`config.mk`:
```
export PLATFORM = asap7
export DESIGN_NAME = atriusb_event_readout_mux
export DESIGN_NICKNAME = d
export VERILOG_FILES = /design/src/rtl/atriusb_event_readout_mux.sv
export SDC_FILE = /design/constraint.sdc
export NUM_CORES = 1
export LEC_CHECK = 0
export ABC_CLOCK_PERIOD_IN_PS = 600
export CAP_MARGIN = 20
export CORE_MARGIN = 1
export CORE_UTILIZATION = 58
export CORNER = WC
export CTS_BUF_LIST = BUFx16f_ASAP7_75t_R
export DETAILED_ROUTE_END_ITERATION = 16
export DONT_BUFFER_PORTS = 1
export PLACE_DENSITY = 0.79
export SYNTH_ARGS = -nofsm -noshare
export SYNTH_HDL_FRONTEND = slang
export SYNTH_SLANG_ARGS = --single-unit
export TNS_END_PERCENT = 20
```
`constraint.sdc`:
```
# times in ps, capacitances in fF
create_clock -name phy_clk_i -period 600 [get_ports phy_clk_i]
set_input_delay 60 -clock phy_clk_i [delete_from_list [all_inputs] [get_ports phy_clk_i]]
set_output_delay 60 -clock phy_clk_i [all_outputs]
set_load 2 [all_outputs]
```
`src/rtl/atriusb_event_readout_mux.sv`:
```
// Event readout mux: drains NCHAN FWFT event FIFOs into the FX2 byte stream.
// Round-robin per event, optional channel tag, burst-gated payload.
module atriusb_event_readout_mux #(
    parameter int NCHAN       = 4,
    parameter int CNT_W       = 16,
    parameter int BURST_WORDS = 256,
    parameter int TAG_EN      = 1
) (
    input  logic                   phy_clk_i,
    input  logic                   rst_i,
    input  logic [16*NCHAN-1:0]    src_dat_i,
    input  logic [CNT_W*NCHAN-1:0] src_count_i,
    output logic [NCHAN-1:0]       src_rd_o,
    output logic [7:0]             bridge_dat_o,
    input  logic                   bridge_rd_i,
    input  logic                   event_pause_i,
    output logic                   event_pending_o,
    output logic                   event_done_o,
    output logic [2:0]             chan_o
);

    typedef enum logic [3:0] {
        IDLE,
        POP_HDR,
        POP_NW,
        HDR_OUT,
        CHECK,
        CHK_WAIT,
        SEND_MSB,
        SEND_LSB,
        SEND_POP,
        SEND_LOAD,
        DONE
    } state_t;

    state_t           state_q;
    logic [2:0]       rr_q;
    logic [2:0]       chan_q;
    logic [15:0]      hdr_q;
    logic [15:0]      nw_q;
    logic [15:0]      rem_q;
    logic [15:0]      burst_q;
    logic [15:0]      need_q;
    logic [2:0]       hidx_q;
    logic [NCHAN-1:0] src_rd_q;
    logic [7:0]       dat_q;
    logic             pending_q;
    logic             done_q;

    logic [15:0]      head;
    logic [CNT_W-1:0] cnt;
    logic             hit;
    logic [2:0]       hit_ch;
    logic [7:0]       tag;
    logic [7:0]       hnext;
    logic             consume;

    assign tag     = {5'b0, chan_q};
    assign consume = bridge_rd_i && pending_q;

    always_comb begin
        head = '0;
        cnt  = '0;
        for (int c = 0; c < NCHAN; c++) begin
            if (chan_q == 3'(c)) begin
                head = src_dat_i[16*c +: 16];
                cnt  = src_count_i[CNT_W*c +: CNT_W];
            end
        end
    end

    // First channel at or after the rr pointer holding header + nwords.
    always_comb begin
        hit    = 1'b0;
        hit_ch = '0;
        for (int i = 0; i < NCHAN; i++) begin
            int idx;
            idx = int'(rr_q) + i;
            if (idx >= NCHAN) idx = idx - NCHAN;
            if (!hit && src_count_i[CNT_W*idx +: CNT_W] >= CNT_W'(2)) begin
                hit    = 1'b1;
                hit_ch = 3'(idx);
            end
        end
    end

    always_comb begin
        hnext = '0;
        case (hidx_q + 3'd1)
            3'd1:    hnext = hdr_q[15:8];
            3'd2:    hnext = hdr_q[7:0];
            3'd3:    hnext = nw_q[15:8];
            default: hnext = nw_q[7:0];
        endcase
    end

    always_ff @(posedge phy_clk_i) begin
        if (rst_i) begin
            state_q   <= IDLE;
            rr_q      <= '0;
            chan_q    <= '0;
            hdr_q     <= '0;
            nw_q      <= '0;
            rem_q     <= '0;
            burst_q   <= '0;
            need_q    <= '0;
            hidx_q    <= '0;
            src_rd_q  <= '0;
            dat_q     <= '0;
            pending_q <= 1'b0;
            done_q    <= 1'b0;
        end else begin
            done_q <= 1'b0;
            unique case (state_q)
                IDLE: begin
                    if (hit) begin
                        chan_q   <= hit_ch;
                        src_rd_q <= NCHAN'(1) << hit_ch;
                        state_q  <= POP_HDR;
                    end
                end
                POP_HDR: begin
                    hdr_q   <= head;
                    state_q <= POP_NW;
                end
                POP_NW: begin
                    nw_q      <= head;
                    rem_q     <= head;
                    burst_q   <= '0;
                    src_rd_q  <= '0;
                    hidx_q    <= (TAG_EN != 0) ? 3'd0 : 3'd1;
                    dat_q     <= (TAG_EN != 0) ? tag : hdr_q[15:8];
                    pending_q <= !event_pause_i;
                    state_q   <= HDR_OUT;
                end
                HDR_OUT: begin
                    if (consume && hidx_q == 3'd4) begin
                        pending_q <= 1'b0;
                        if (nw_q == '0) begin
                            done_q  <= 1'b1;
                            state_q <= DONE;
                        end else begin
                            state_q <= CHECK;
                        end
                    end else if (consume) begin
                        hidx_q    <= hidx_q + 3'd1;
                        dat_q     <= hnext;
                        pending_q <= !event_pause_i;
                    end else begin
                        pending_q <= !event_pause_i;
                    end
                end
                CHECK: begin
                    if (32'(rem_q) < 32'(BURST_WORDS)) need_q <= rem_q;
                    else need_q <= 16'(BURST_WORDS);
                    state_q <= CHK_WAIT;
                end
                CHK_WAIT: begin
                    if (32'(cnt) >= 32'(need_q) && !event_pause_i) begin
                        dat_q     <= head[15:8];
                        pending_q <= 1'b1;
                        state_q   <= SEND_MSB;
                    end
                end
                SEND_MSB: begin
                    if (consume) begin
                        dat_q   <= head[7:0];
                        state_q <= SEND_LSB;
                    end else if (event_pause_i) begin
                        pending_q <= 1'b0;
                        burst_q   <= '0;
                        state_q   <= CHECK;
                    end
                end
                SEND_LSB: begin
                    if (consume) begin
                        pending_q <= 1'b0;
                        src_rd_q  <= NCHAN'(1) << chan_q;
                        rem_q     <= rem_q - 16'd1;
                        burst_q   <= burst_q + 16'd1;
                        state_q   <= SEND_POP;
                    end
                end
                SEND_POP: begin
                    src_rd_q <= '0;
                    if (rem_q == '0) begin
                        done_q  <= 1'b1;
                        state_q <= DONE;
                    end else if (burst_q == need_q || event_pause_i) begin
                        burst_q <= '0;
                        state_q <= CHECK;
                    end else begin
                        state_q <= SEND_LOAD;
                    end
                end
                // Head word has advanced past the pop; present its MSB.
                SEND_LOAD: begin
                    dat_q     <= head[15:8];
                    pending_q <= 1'b1;
                    state_q   <= SEND_MSB;
                end
                DONE: begin
                    rr_q    <= (chan_q == 3'(NCHAN - 1)) ? 3'd0 : chan_q + 3'd1;
                    state_q <= IDLE;
                end
                default: state_q <= IDLE;
            endcase
        end
    end

    assign src_rd_o        = src_rd_q;
    assign bridge_dat_o    = dat_q;
    assign event_pending_o = pending_q;
    assign event_done_o    = done_q;
    assign chan_o          = chan_q;

endmodule

```
# Yosys cells after proc, flatten, opt, wreduce, memory -nomap -nowiden
# Index checks and enable logic that the tools add are counted.
[op_classes]
order_cmp = 10
eq_ne = 30
shifts = 6
add_sub_neg = 11
reduce_logical = 30
mux = 62
[op_table]
columns = ["cell", "n"]
rows = [
  ["64-bit by 32-bit variable part select with 16-bit output", 4],
  ["16-bit 2-to-1 mux", 15],
  ["28-bit 2-to-1 mux", 4],
  ["16-bit by 2-bit >= comparator with 1-bit output, second input constant", 4],
  ["16-bit case mux with 4 select lines", 1],
  ["4-bit 2-to-1 mux", 11],
  ["4-bit case mux with 10 select lines", 1],
  ["8-bit case mux with 5 select lines", 1],
  ["16-bit logical NOT", 2],
  ["8-bit 2-to-1 mux", 4],
  ["16-bit case mux with 2 select lines", 1],
  ["8-bit case mux with 3 select lines", 1],
  ["2-bit != test, second input constant", 11],
  ["3-bit 2-to-1 mux", 7],
  ["16-bit by 1-bit adder with 16-bit output, second input constant", 1],
  ["16-bit == test", 1],
  ["4-bit by 3-bit == test with 1-bit output, second input constant", 4],
  ["16-bit >= comparator", 1],
  ["16-bit by 9-bit < comparator with 1-bit output, second input constant", 1],
  ["16-bit by 1-bit subtractor with 16-bit output, second input constant", 1],
  ["5-bit AND reduction", 3],
  ["4-bit by 3-bit subtractor with 5-bit output, second input constant", 3],
  ["3-bit by 2-bit == test with 1-bit output, second input constant", 4],
  ["4-bit == test, second input constant", 3],
  ["other kinds (31)", 60],
]
[word_totals]
input_bits = 132
regBits = 107
out_inout_bits = 17
elab_cells = 162

# Depth between registers and ports, before layout
# Gate-level depths: netlist of run 1.
[logic_depth]
ltp_word = 17
mapped_depth = 13
depth_no_buf = 9

# Least setup slack after synthesis of run 1
# Ideal clock, no wire load.
[synth_path]
path_kind = "register to register"
from = "reg chan_q[1] (netlist: chan_o[1])"
to = "reg dat_q[0] (netlist: bridge_dat_o[0])"
setup_ps = 27.3
setup_slack_ps = -37.8
synth_period_minus_slack_ps = 637.8
arrival_time_ps = 610.5
stages_incl_launch_ff = 13
n_path_buf = 3
required_time_ps = 572.7
path_cell_list = "DFFHQNx1 -> INVx1 -> BUFx2 -> OR4x1 -> OA211x2 -> AO221x1 -> NOR2x1 -> AND4x2 -> AO21x1 -> BUFx3 -> OR3x1 -> OA211x2 -> BUFx3"
[synth_between]
elab_chain_len = 9
elab_cells_between_ends = 19
classes_between = "1 x order compare; 4 x eq/ne; 11 x mux; 3 x reduce/logical"
[synth_lines]
columns = ["item", "line", "source"]
rows = [
  ["start, declared", "38", "logic [2:0] chan_q;"],
  ["start signal, assigned", "117", "chan_q <= hit_ch;"],
  ["3-bit logical NOT", "65", "if (chan_q == 3'(c)) begin"],
  ["16-bit 2-to-1 mux (4 in series)", "65", ""],
  ["16-bit >= comparator", "159", "if (32'(cnt) >= 32'(need_q) && !event_pause_i) begin"],
  ["1-bit logical AND", "159", ""],
  ["2-bit != test (no line)", "n/a", ""],
  ["5-bit AND reduction (no line)", "n/a", ""],
  ["end signal, assigned", "147", "dat_q <= hnext;"],
  ["end signal, assigned", "160", "dat_q <= head[15:8];"],
  ["end signal, assigned", "167", "dat_q <= head[7:0];"],
  ["end, declared", "46", "logic [7:0] dat_q;"],
]
# Several ways; a longest one is shown, not always the timed one. The select of a mux whose other input is x is not followed.
# A chain may end at the register's enable or synchronous reset.

# Worst setup path after layout of run 1
[layout_path]
from = "reg chan_q[1] (netlist: chan_o[1])"
to = "reg state_q[1]"
[layout_between]
elab_chain_len = 9
elab_cells_between_ends = 12
classes_between = "1 x order compare; 4 x eq/ne; 4 x mux; 3 x reduce/logical"
[layout_lines]
columns = ["item", "line", "source"]
rows = [
  ["3-bit logical NOT", "65", ""],
  ["16-bit 2-to-1 mux (3 in series)", "65", ""],
  ["16-bit 2-to-1 mux *", "65", ""],
  ["16-bit >= comparator *", "159", ""],
  ["1-bit logical AND *", "159", ""],
  ["2-bit != test (no line) *", "n/a", ""],
  ["5-bit AND reduction (no line) *", "n/a", ""],
  ["end signal, assigned", "156", "state_q <= CHK_WAIT;"],
  ["end signal, assigned", "162", "state_q <= SEND_MSB;"],
  ["end signal, assigned", "168", "state_q <= SEND_LSB;"],
  ["end, declared", "36", "state_t state_q;"],
]
# Every way passes the cells marked *; elsewhere a longest branch is shown, timed or not.

==> results of run 1 <==
==> kinds of logic after synthesis <==
family / Yosys count / share of synthesized area
compound gates: 317 / 0.350
xor+xnor: 11 / 0.0158
fa+ha+maj: 1 / 0.00118
buf+inv: 212 / 0.111
flops: 99 / 0.259
other cells: 1 / 0.000392
simple gates: 319 / 0.262
==> cell type report <==
type / instances / area, um^2
Sequential cell: 99 / 28.9
Clock inverter: 6 / 1.53
Clock buffer: 10 / 3.21
Tie cell: 1 / 0.0437
Fill cell: 1004 / 70.6
Inverter: 114 / 5.03
Tap cell: 102 / 2.97
Timing Repair Buffer: 96 / 7.65
Multi-Input combinational cell: 648 / 70.4
==> cell usage in the layout, fill, tap and decap left out, types with 20 or more instances in the layout <==
master                instances
OR3x1_ASAP7_75t_R            32
AND3x1_ASAP7_75t_R           30
BUFx2_ASAP7_75t_R            83
INVx1_ASAP7_75t_R           111
NOR2x1_ASAP7_75t_R           33
AOI21x1_ASAP7_75t_R          20
OAI21x1_ASAP7_75t_R          24
OR2x2_ASAP7_75t_R            37
AO21x1_ASAP7_75t_R           56
OA21x2_ASAP7_75t_R           46
OR4x1_ASAP7_75t_R            22
OA211x2_ASAP7_75t_R          84
DFFHQNx1_ASAP7_75t_R         98
AND2x2_ASAP7_75t_R           34
NAND2x1_ASAP7_75t_R          95
==> through the flow <==
stage,setup TNS [ps],utilization,area [um^2],power [mW],instances
2_1_floorplan,-56.8,-,112,0.737,960
3_3_place_gp,0,0.593,113,0.780,1035
3_5_place_dp,-9.47,0.593,113,0.785,1035
4_1_cts,0,0.627,119,0.951,1075
5_1_grt,-98.9,0.629,120,0.988,1076
6_report,0,0.629,120,0.957,1076
==> registers in the layout (all words and copies together), names as in the netlist <==
register and flops:
bridge_dat_o 8, burst_q 16, chan_o 2, event_done_o 1, event_pending_o 1, hdr_q 16
hidx_q 3, need_q 9, nw_q 16, rem_q 16, rr_q 3, src_rd_o 4
state_q 4
==> worst min-delay path by stage <==
stage | from | endpoint | slack, ps | depth (start not counted)
after global routing | rst_i | hidx_q[1]$_SDFFE_PP0P_ | 7 | 2
after floorplan | rst_i | bridge_dat_o[2]$_SDFFE_PP0P_ | 92 | 2
final | rst_i | hidx_q[1]$_SDFFE_PP0P_ | 9 | 2
after detailed placement | rst_i | hidx_q[1]$_SDFFE_PP0P_ | 59 | 1
after global placement | rst_i | bridge_dat_o[3]$_SDFFE_PP0P_ | 59 | 1
after CTS | rst_i | rem_q[2]$_SDFFE_PP0P_ | 6 | 2
==> per-layer routing <==
metal,global-route usage,share of wire
M7,0,0
M6,0,0
M5,0.0334,0.039
M4,0.0445,0.14
M3,0.229,0.46
M2,0.286,0.36
==> worst max-delay path: cells and delay by family, from the launching register on <==
family                 cells  cell delay (ps)
AND/OR/NAND/NOR            3              123
AO/OA/AOI/OAI              5              247
flip-flops                 1              124
buffers and inverters      2               79
==> timing repair <==
action	4_1_cts	5_1_grt
pin swaps	0	4
hold endpoints to repair	32	0
hold buffers	24	0
resized for setup	1	9
setup endpoints to repair	7	15
setup buffers	0	1
==> report_power, final <==
| group | leakage, nW | total [mW] | switching [mW] | internal [mW] |
|---|---|---|---|---|
| Sequential | 260 | 0.263 | 0.0312 | 0.231 |
| Clock | 83.4 | 0.165 | 0.0691 | 0.0959 |
| Combinational | 1230 | 0.529 | 0.276 | 0.252 |
==> run summary, run 1 <==
DRT
---------------------------------------------------------------------------------
Violation count after the first detailed-routing iteration .........          215
M3 wire length .....................................................      1150 um
Length of routed M4 wiring .........................................       347 um
Final routed DRC violation total ...................................            0
Wl on M2 ...........................................................       892 um
Routed wire length per instance ....................................      2.31 um
WL final ...........................................................      2490 um
Via count ..........................................................         8781
Average via count per standard cell ................................         8.16
Antenna viol nets, final ...........................................            0
Pre-Repair DR Iteration Count ......................................            4

POWER AND IR DROP
---------------------------------------------------------------------------------
Maximum resistive drop on vdd ......................................      2910 uV
Leak pwr ...........................................................      1580 nW
Total power per unit cell area ..................................... 7990 mW/mm^2

CTS
---------------------------------------------------------------------------------
Number of H-tree branching levels ..................................            3
Total number of clock tree sinks ...................................           99
CTS clock-pin slew for the worst setup and hold paths ..............        19 ps
Maximum buffer depth of the clock tree .............................            2
Clock latency on the worst-skew pair ...............................        69 ps
Number of buffers added by the clock tree synthesis step ...........            9
TritonCTS clock tree ...............................................        built
Master cell of the clock root buffer ............................... BUFx16f_ASAP7_75t_R

LOGIC SYNTHESIS
---------------------------------------------------------------------------------
Most frequent cell after synthesis ................................. INVx1_ASAP7_75t_R
Cells after synthesis ..............................................          960
Largest area contributor in the synthesized netlist ................ DFFHQNx1_ASAP7_75t_R
Synthesized area ...................................................     112 um^2
Fraction of the yosys area taken by sequential cells ...............        0.259
Number of warnings reported in the yosys synthesis log .............            1
Portion of synthesized cell area occupied by the leading cell type .        0.259
Post-synthesis async set-or-reset flop share .......................            0
Number of distinct library cells after synthesis ...................           41
Avg Synthesized Cell Area ..........................................   0.116 um^2
Post-Syn Nets ......................................................         1092
Flops & latches, synth .............................................           99
Flip-flop cell with the highest count after synthesis .............. DFFHQNx1_ASAP7_75t_R
Post-synth top cells ............................................... INVx1_ASAP7_75t_R, DFFHQNx1_ASAP7_75t_R, NAND2x1_ASAP7_75t_R, BUFx2_ASAP7_75t_R, OA211x2_ASAP7_75t_R
Cells taking the most area after synthesis ......................... DFFHQNx1_ASAP7_75t_R, OA211x2_ASAP7_75t_R, NAND2x1_ASAP7_75t_R

GLOBAL ROUTING
---------------------------------------------------------------------------------
Largest net degree at the start of global routing ..................           54
Vias in the first global route .....................................         8064
Overall global routing resource usage ..............................        0.121
Aggregate global routing overflow ..................................            0
Wire length of the first global-routing pass .......................      3940 um

PLACE
---------------------------------------------------------------------------------
PortBufs ...........................................................            0
Placed wire-length estimate after detailed placement ...............      1880 um
Pre-CTS worst setup slack ..........................................     -7.33 ps
Final weighted congestion in routability-driven placement ..........        0.615

WORST SETUP PATH
---------------------------------------------------------------------------------
Max incr delay on CP ...............................................       124 ps
Critical Path, Cell by Cell ........................................ BUFx6f, OA211x2, OR2x2, AO221x1, OA31x2, OR4x1, BUFx3, AO211x2, OA211x2, NOR2x1
Critical-path cell with the highest stage delay .................... DFFHQNx3_ASAP7_75t_R
Startpoint of the worst-slack reg-to-reg timing path ............... chan_o[1]$_SDFFE_PP0P_
Kind of start point of the critical path ...........................         flop
Terminus of the critical flop-to-flop path ......................... state_q[1]$_SDFFE_PP0P_
Worst R2R Path Depth ...............................................           10
R2R setup slack ....................................................         2 ps
Capture point of the worst path .................................... state_q[1]$_SDFFE_PP0P_
Critical path capture point type ...................................         flop
Largest fanout of any net on the critical path .....................            9
Worst endpoint data arrival time ...................................       642 ps
Kind of critical path .............................................. flop to flop
Launching instance or port of the critical path .................... chan_o[1]$_SDFFE_PP0P_
Library cell appearing most often on the critical path ............. OA211x2_ASAP7_75t_R
Data required, critical path .......................................       644 ps

TIMING
---------------------------------------------------------------------------------
Worst Clk Skew .....................................................      6.78 ps
Max-slew headroom at the worst pin .................................        0.382
Final-report setup violation count .................................            0
Unrepaired setup endpoints after global routing ....................          yes
Worst hold margin ..................................................      8.65 ps
Upper clock frequency limit ........................................     1670 MHz
Final hold viol count ..............................................            0
Number of slew-limit violations in the final report ................            0
Least-Margin Pin Slew ..............................................       198 ps
Final worst path period share ......................................        0.997
Smallest setup slack after layout ..................................      1.89 ps
Shortest period the worst path allows ..............................       598 ps

LAYOUT
---------------------------------------------------------------------------------
Synth-to-Final Area Change .........................................        7.33%
Layout cell share with drive strength beyond 1 .....................        0.390
Antenna Diode Count ................................................            0
Post-layout net count ..............................................         1101

FLOORPLAN
---------------------------------------------------------------------------------
Starting density of the core .......................................        0.586
Std cell rows ......................................................           51
Count of pins on the block boundary ................................          149
Die outline area ...................................................     252 um^2
Horizontal die dimension ...........................................      15.9 um
Core Area ..........................................................     190 um^2
Floorplan die height ...............................................      15.9 um

STATUS
---------------------------------------------------------------------------------
Status ............................................................. finished, final reports clean

JOB
---------------------------------------------------------------------------------
Max Cap Viol .......................................................            0

MIN PATH
---------------------------------------------------------------------------------
Class of the tightest hold or removal check ........................ input port to flop

(Power assumes the default switching activity.)
==> run 2, diff against run 1 <==
Settings changed: ABC_AREA set to 1.
==> run summary, run 2 <==
DRT
---------------------------------------------------------------------------------
Average via count per standard cell ................................         7.80   -4.4%
WL final ...........................................................      2620 um   +5.3%
Violation count after the first detailed-routing iteration .........          204   -5.1%
Pre-Repair DR Iteration Count ......................................            4   unchanged
Antenna viol nets, final ...........................................            0   unchanged
Routed wire length per instance ....................................      2.32 um   +0.58%
Via count ..........................................................         8789   +0.091%
Final routed DRC violation total ...................................            0   unchanged

LAYOUT
---------------------------------------------------------------------------------
Post-layout net count ..............................................         1150   +4.5%
Area of all sequential standard cells ..............................    28.9 um^2   unchanged
Multi-input gate area in the final layout ..........................    78.3 um^2   +11%
Layout cell share with drive strength beyond 1 .....................        0.216   -0.174
Synth-to-Final Area Change .........................................        5.32%
Total of fill cells in the finished design .........................         1051   +4.7%
Commonest cells after routing, fill and taps aside ................. INVx1_ASAP7_75t_R, NOR2x1_ASAP7_75t_R, DFFHQNx1_ASAP7_75t_R
Antenna Diode Count ................................................            0   unchanged
Most common cell after layout, fill and taps aside ................. INVx1_ASAP7_75t_R

TIMING
---------------------------------------------------------------------------------
Least-Margin Pin Slew ..............................................       231 ps   +33.6 ps
Worst Clk Skew .....................................................      5.63 ps   -1.15 ps
Unrepaired setup endpoints after global routing ....................           no
Max-slew headroom at the worst pin .................................        0.277   -0.105
Shortest period the worst path allows ..............................       573 ps   -25.2 ps
Final hold viol count ..............................................            0   unchanged
Upper clock frequency limit ........................................     1750 MHz   +4.4%
Total Neg Setup Slack ..............................................         0 ps   unchanged
Number of slew-limit violations in the final report ................            0   unchanged
Final worst path period share ......................................        0.955   -0.0420
Final-report setup violation count .................................            0   unchanged

WORST SETUP PATH
---------------------------------------------------------------------------------
Critical path capture point type ...................................         flop
Startpoint of the worst-slack reg-to-reg timing path ............... chan_o[0]$_SDFFE_PP0P_
Terminus of the critical flop-to-flop path ......................... event_pending_o$_SDFFE_PP0P_
R2R setup slack ....................................................        27 ps   +25 ps
Worst endpoint data arrival time ...................................       614 ps   -28 ps
Data required, critical path .......................................       641 ps   -3 ps
Largest fanout of any net on the critical path .....................           12   +3
Worst R2R Path Depth ...............................................           15   +5
Kind of critical path .............................................. flop to flop
Kind of start point of the critical path ...........................         flop

CTS
---------------------------------------------------------------------------------
Master cell of the clock root buffer ............................... BUFx16f_ASAP7_75t_R
TritonCTS clock tree ...............................................        built
Maximum buffer depth of the clock tree .............................            2   unchanged
CTS clock-pin slew for the worst setup and hold paths ..............        20 ps   about the same
Clock latency on the worst-skew pair ...............................        69 ps   about the same
Number of buffers added by the clock tree synthesis step ...........            9   unchanged
Total number of clock tree sinks ...................................           99   unchanged
Number of H-tree branching levels ..................................            3   unchanged

GLOBAL ROUTING
---------------------------------------------------------------------------------
Wire length of the first global-routing pass .......................      4080 um   +3.6%
Aggregate global routing overflow ..................................            0   unchanged
Vias in the first global route .....................................         8130   +0.82%
Largest net degree at the start of global routing ..................           40   -26%
Overall global routing resource usage ..............................        0.120   -0.00132

LOGIC SYNTHESIS
---------------------------------------------------------------------------------
Post-Syn Nets ......................................................         1155   +5.8%
Post-synthesis async set-or-reset flop share .......................            0   unchanged
Fraction of the yosys area taken by sequential cells ...............        0.244   -0.0151
Largest area contributor in the synthesized netlist ................ DFFHQNx1_ASAP7_75t_R
Post-synth top cells ............................................... INVx1_ASAP7_75t_R, NOR2x1_ASAP7_75t_R, DFFHQNx1_ASAP7_75t_R, AOI21x1_ASAP7_75t_R, AO21x1_ASAP7_75t_R
Most frequent cell after synthesis ................................. INVx1_ASAP7_75t_R
Cells taking the most area after synthesis ......................... DFFHQNx1_ASAP7_75t_R, AOI21x1_ASAP7_75t_R, NOR2x1_ASAP7_75t_R
Portion of synthesized cell area occupied by the leading cell type .        0.244   -0.0151
Number of warnings reported in the yosys synthesis log .............            1   unchanged
Avg Synthesized Cell Area ..........................................   0.116 um^2   -0.36%
Flip-flop cell with the highest count after synthesis .............. DFFHQNx1_ASAP7_75t_R
Flops & latches, synth .............................................           99   unchanged
Synthesized area ...................................................     118 um^2   +6.2%
Number of distinct library cells after synthesis ...................           45   +9.8%
Cells after synthesis ..............................................         1023   +6.6%

FLOORPLAN
---------------------------------------------------------------------------------
Std cell rows ......................................................           52   +2.0%
Horizontal die dimension ...........................................      16.3 um   +2.7%
Floorplan die height ...............................................      16.3 um   +2.7%
Die outline area ...................................................     265 um^2   +5.4%
Core Area ..........................................................     200 um^2   +5.1%
Count of pins on the block boundary ................................          149   unchanged
Starting density of the core .......................................        0.592   +0.00577

MIN PATH
---------------------------------------------------------------------------------
Min-Delay Startpoint ...............................................        rst_i
Worst hold stages ..................................................            2   unchanged
Sink of the worst hold path ........................................ hidx_q[2]$_SDFFE_PP0P_
Class of the tightest hold or removal check ........................ input port to flop

JOB
---------------------------------------------------------------------------------
Max Cap Viol .......................................................            0   unchanged

STATUS
---------------------------------------------------------------------------------
Status ............................................................. finished, final reports clean

PLACE
---------------------------------------------------------------------------------
Final weighted congestion in routability-driven placement ..........        0.575   -6.5%
PortBufs ...........................................................            0   unchanged
Placed wire-length estimate after detailed placement ...............      2050 um   +9.0%

POWER AND IR DROP
---------------------------------------------------------------------------------
Maximum resistive drop on vdd ......................................      2830 uV   -2.9%
Total power ........................................................     0.866 mW   -9.5%
Leak pwr ...........................................................      1560 nW   -0.95%
Total power per unit cell area ..................................... 6940 mW/mm^2   -13%

[run 2: changes by cell type in the layout (fill, tap and decap cells not counted), sizes merged, moves of 21 or more]
cell / change
AOI21: +68
NOR2: +86
BUF: -61
INV: +37
OR2: -35
OA211: -76
NAND2: -31
OR4: -21
OAI21: +35
AO22: +37
AO21: +22
[run 2: how the worst max path moves through the flow]
stage	start	end	slack (ps)	depth (start not counted)
finish	chan_o[0]$_SDFFE_PP0P_	event_pending_o$_SDFFE_PP0P_	27	15
global route	chan_o[0]$_SDFFE_PP0P_	bridge_dat_o[7]$_SDFFE_PP0P_	0.6	15
CTS	rr_q[1]$_SDFFE_PP0P_	src_rd_o[1]$_SDFFE_PP0P_	12	13
detailed placement	rr_q[1]$_SDFFE_PP0P_	src_rd_o[1]$_SDFFE_PP0P_	15	13
global placement	chan_o[0]$_SDFFE_PP0P_	state_q[0]$_SDFFE_PP0P_	34	15
floorplan	rr_q[1]$_SDFFE_PP0P_	src_rd_o[0]$_SDFFE_PP0P_	54	13
[run 2: cell type report]
cell class                      count  area share
Clock buffer                       10      0.0257
Clock inverter                      6      0.0109
Inverter                          150      0.0558
Multi-Input combinational cell    722       0.627
Sequential cell                    99       0.232
Tap cell                          104      0.0243
Tie cell                            1    0.000351
Timing Repair Buffer               35      0.0240
[run 2: metrics by stage]
stage | setup WS (ps) | cells | hold slack [ps] | cell area [um^2] | utilization
final | 27.1 | 1127 | 4.32 | 125 | 0.623
after floorplan | 53.5 | 1023 | 80.4 | 118 | -
after global placement | 33.9 | 1108 | 61.0 | 120 | 0.598
after global routing | 0.599 | 1127 | 1.56 | 125 | 0.623
after CTS | 12.1 | 1125 | 1.71 | 124 | 0.622
after detailed placement | 14.9 | 1108 | 61.0 | 120 | 0.598
[run 2: logic make-up (layout without fill, tap and decap cells)]
group,after synthesis,count (layout),synth area share
AO/OA/AOI/OAI,360,360,0.349
XOR/XNOR,17,17,0.0233
adder cells (fa/ha/maj),2,2,0.00222
buffers and inverters,201,201,0.0957
flip-flops,99,99,0.244
other,1,1,0.000369
AND/OR/NAND/NOR,343,343,0.285
[run 2: metal layers]
layer / routed length (um) / GRT usage / share of wire
M2: 896 / 0.259 / 0.34
M3: 1300 / 0.250 / 0.50
M4: 367 / 0.0466 / 0.14
M5: 58 / 0.0243 / 0.022
M6: 0 / 0 / 0
M7: 0 / 0 / 0
[run 2: worst max-delay path: stages, from the launching register on]
cell and delay, ps:
DFFHQNx1_ASAP7_75t_R 73, BUFx5_ASAP7_75t_R 53, INVx8_ASAP7_75t_R 21, NOR2x2_ASAP7_75t_R 40, AO22x2_ASAP7_75t_R 59, NOR2x1_ASAP7_75t_R 33
XOR2x1_ASAP7_75t_R 41, NOR2x1_ASAP7_75t_R 25, NAND2x2_ASAP7_75t_R 25, INVx1_ASAP7_75t_R 17, AOI21x1_ASAP7_75t_R 21, OAI21x1_ASAP7_75t_R 20
AOI21x1_ASAP7_75t_R 19, BUFx5_ASAP7_75t_R 47, OAI21x1_ASAP7_75t_R 23, AOI21x1_ASAP7_75t_R 20
[run 2: timing repair]
item,CTS,global route
hold buffers,1,0
endpoints found under the setup margin,0,5
hold endpoints to repair,30,0
setup buffers,0,2
[run 2: power breakdown]
group          internal (mW)  total (mW)  switching (mW)
sequential             0.220       0.248          0.0279
combinational          0.186       0.451           0.263
clock                 0.0963       0.166          0.0701
==> run 3, diff against run 2 <==
Settings changed: ABC_CLOCK_PERIOD_IN_PS 600 to 485.
Clock period 600 ps to 485 ps, I/O delays scaled along.
==> run summary, run 3 (synthesized netlist as in run 2, its figures left out) <==
WORST SETUP PATH
-------------------------------------------------------------------------
Launching instance or port of the critical path ............ rr_q[0]$_SDFFE_PP0P_
Worst R2R Path Depth .......................................           15   unchanged
Largest fanout of any net on the critical path .............            4   -8
Kind of start point of the critical path ...................         flop
Critical path capture point type ...........................         flop
Data required, critical path ...............................       527 ps   -114 ps
Worst endpoint data arrival time ...........................       574 ps   -40 ps
Terminus of the critical flop-to-flop path ................. src_rd_o[2]$_SDFFE_PP0P_
Kind of critical path ...................................... flop to flop
R2R setup slack ............................................       -47 ps   -74 ps
Startpoint of the worst-slack reg-to-reg timing path ....... rr_q[0]$_SDFFE_PP0P_

DRT
-------------------------------------------------------------------------
Pre-Repair DR Iteration Count ..............................            3   -1
M3 wire length .............................................      1400 um   +8.0%
Length of routed M4 wiring .................................       360 um   -1.9%
Violation count after the first detailed-routing iteration .          163   -20%
Average via count per standard cell ........................         7.35   -5.7%
Routed wire length per instance ............................      2.16 um   -7.3%
Via count ..................................................         9373   +6.6%
Final routed DRC violation total ...........................            0   unchanged
WL final ...................................................      2750 um   +4.9%
Antenna viol nets, final ...................................            0   unchanged
Wl on M2 ...................................................       938 um   +4.7%

CTS
-------------------------------------------------------------------------
Total number of clock tree sinks ...........................           99   unchanged
Number of hold buffers added after CTS .....................           30   +29
TritonCTS clock tree .......................................        built
Number of H-tree branching levels ..........................            3   unchanged
Master cell of the clock root buffer ....................... BUFx16f_ASAP7_75t_R
Clock latency on the worst-skew pair .......................        67 ps   about the same
Maximum buffer depth of the clock tree .....................            2   unchanged
CTS clock-pin slew for the worst setup and hold paths ......        18 ps   -2 ps
Number of buffers added by the clock tree synthesis step ...            9   unchanged

POWER AND IR DROP
-------------------------------------------------------------------------
Maximum resistive drop on vdd ..............................      3240 uV   +14%
Net load switching power ...................................     0.457 mW   +26%
Clock network fraction of total power ......................        0.180   -0.012
Total power per unit cell area ............................. 8430 mW/mm^2   +21%
Cell-internal power ........................................     0.696 mW   +38%
Switch share ...............................................        0.396   -0.0216
Combinational share of power ...............................        0.557   +0.036
Leak pwr ...................................................      1850 nW   +19%
Fraction of power consumed by sequential logic .............        0.263   -0.024

TIMING
-------------------------------------------------------------------------
Final-report setup violation count .........................           20   +20
Worst Clk Skew .............................................      4.90 ps   -0.729 ps
Unrepaired setup endpoints after global routing ............          yes
Least-Margin Pin Slew ......................................       229 ps   -1.86 ps
Final hold viol count ......................................           25   +25
Shortest period the worst path allows ......................       532 ps   -41.0 ps
Max-slew headroom at the worst pin .........................        0.283   +0.00582
Number of slew-limit violations in the final report ........            0   unchanged
Total Neg Setup Slack ......................................      -720 ps   -720 ps
Worst hold margin ..........................................     -15.7 ps   -20.0 ps
Smallest setup slack after layout ..........................     -46.9 ps   -74.0 ps
Final worst path period share ..............................         1.10   +0.142
Upper clock frequency limit ................................     1880 MHz   +7.7%

LAYOUT
-------------------------------------------------------------------------
Synth-to-Final Area Change .................................        15.6%
Most common cell after layout, fill and taps aside ......... BUFx2_ASAP7_75t_R
Layout cell share with drive strength beyond 1 .............        0.328   +0.112
Antenna Diode Count ........................................            0   unchanged
Post-layout net count ......................................         1298   +13%
Commonest cells after routing, fill and taps aside ......... BUFx2_ASAP7_75t_R, INVx1_ASAP7_75t_R, NOR2x1_ASAP7_75t_R
Share of the core filled with cells ........................        0.684   +0.0608
Non-filler cells in the finished layout ....................         1275   +13%
Total of fill cells in the finished design .................         1019   -3.0%

FLOORPLAN
-------------------------------------------------------------------------
Horizontal die dimension ...................................      16.3 um   unchanged
Count of pins on the block boundary ........................          149   unchanged
Floorplan die height .......................................      16.3 um   unchanged
Core Area ..................................................     200 um^2   unchanged
Std cell rows ..............................................           52   unchanged
Starting density of the core ...............................        0.592   unchanged
Die outline area ...........................................     265 um^2   unchanged

STATUS
-------------------------------------------------------------------------
Violations in the final reports ............................ hold timing, setup timing
Status ..................................................... complete, but fails checks

MIN PATH
-------------------------------------------------------------------------
Class of the tightest hold or removal check ................ input port to flop
Sink of the worst hold path ................................ rem_q[14]$_SDFFE_PP0P_
Min-Delay Startpoint .......................................        rst_i
Worst hold stages ..........................................            1   -1

GLOBAL ROUTING
-------------------------------------------------------------------------
Largest net degree at the start of global routing ..........           62   +55%
Vias in the first global route .............................         8945   +10%
Wire length of the first global-routing pass ...............      4330 um   +6.1%
Overall global routing resource usage ......................        0.126   +0.00612
Aggregate global routing overflow ..........................            0   unchanged

PLACE
-------------------------------------------------------------------------
Number of placed instances, taps included ..................         1219   +10%
Final weighted congestion in routability-driven placement ..        0.598   +4.0%
Placed wire-length estimate after detailed placement .......      2170 um   +6.0%
PortBufs ...................................................            0   unchanged

JOB
-------------------------------------------------------------------------
Max Cap Viol ...............................................            0   unchanged

-- run 3: cell types whose count changed in the layout (fill, tap and decap cells not counted), sizes merged --
cell | previous run | this run
CKINVDC | 3 | 0
INV | 153 | 154
BUF | 45 | 195
-- run 3: critical path, stage by stage, from the launching register on --
cell and delay [ps]:
DFFHQNx2_ASAP7_75t_R 98, BUFx6f_ASAP7_75t_R 40, AND2x4_ASAP7_75t_R 32, BUFx6f_ASAP7_75t_R 26, OAI21x1_ASAP7_75t_R 10, AND2x2_ASAP7_75t_R 34
NAND2x1_ASAP7_75t_R 16, OAI21x1_ASAP7_75t_R 44, BUFx3_ASAP7_75t_R 47, NAND3x2_ASAP7_75t_R 16, BUFx3_ASAP7_75t_R 28, OAI21x1_ASAP7_75t_R 19
OAI21x1_ASAP7_75t_R 21, AOI21x1_ASAP7_75t_R 31, NAND2x1_ASAP7_75t_R 21, AOI21x1_ASAP7_75t_R 18
-- run 3: through the flow --
step	power [mW]	instance area [um^2]	hold WS [ps]	setup WS, ps
2_1_floorplan	0.806	119	78.4	-61.5
3_3_place_gp	0.909	129	49.1	-50.0
3_5_place_dp	0.915	129	50.6	-59.1
4_1_cts	1.14	136	-24.4	-43.6
5_1_grt	1.19	137	-21.0	-63.2
6_report	1.15	137	-15.7	-46.9
-- run 3: power by group through the flow --
stage / Clock (mW) / Combinational, mW / Sequential (mW)
floorplan: 0 / 0.499 / 0.307
global placement: 0 / 0.601 / 0.308
detailed placement: 0 / 0.606 / 0.308
CTS: 0.209 / 0.630 / 0.303
global route: 0.215 / 0.670 / 0.305
finish: 0.208 / 0.643 / 0.303
-- run 3: how the worst max path moves through the flow --
stage,slack [ps],cells past startpoint,endpoint
2_1_floorplan,-61,13,src_rd_o[0]$_SDFFE_PP0P_
3_3_place_gp,-50,15,src_rd_o[0]$_SDFFE_PP0P_
3_5_place_dp,-59,15,src_rd_o[0]$_SDFFE_PP0P_
4_1_cts,-44,14,src_rd_o[0]$_SDFFE_PP0P_
5_1_grt,-63,13,event_pending_o$_SDFFE_PP0P_
6_report,-47,15,src_rd_o[2]$_SDFFE_PP0P_
-- run 3: metal layers --
layer	vias up	global-route usage	share of wire
M1	3743	-	-
M2	4977	0.269	0.34
M3	605	0.274	0.51
M4	44	0.0406	0.13
M5	4	0.0215	0.017
M6	0	0	0.00073
M7	-	0	0
-- run 3: repair_timing --
| action | CTS | global route |
|---|---|---|
| endpoints found under the hold margin | 55 | 25 |
| gates cloned | 0 | 0 |
| setup buffers | 8 | 2 |
| pin swaps | 18 | 23 |
| gates resized for setup | 16 | 18 |
| endpoints found under the setup margin | 22 | 39 |
-- run 3: layout make-up --
cell class | instances | area [um^2] | area share
clock inverters | 4 | 0.190 | 0.00138
clock buffers | 12 | 3.85 | 0.0281
repair buffers | 183 | 14.6 | 0.107
flip-flops and latches | 99 | 28.9 | 0.211
tie cells | 1 | 0.0437 | 0.000319
well taps | 104 | 3.03 | 0.0222
multi-input cells | 722 | 79.2 | 0.578
inverters | 150 | 7.12 | 0.0520
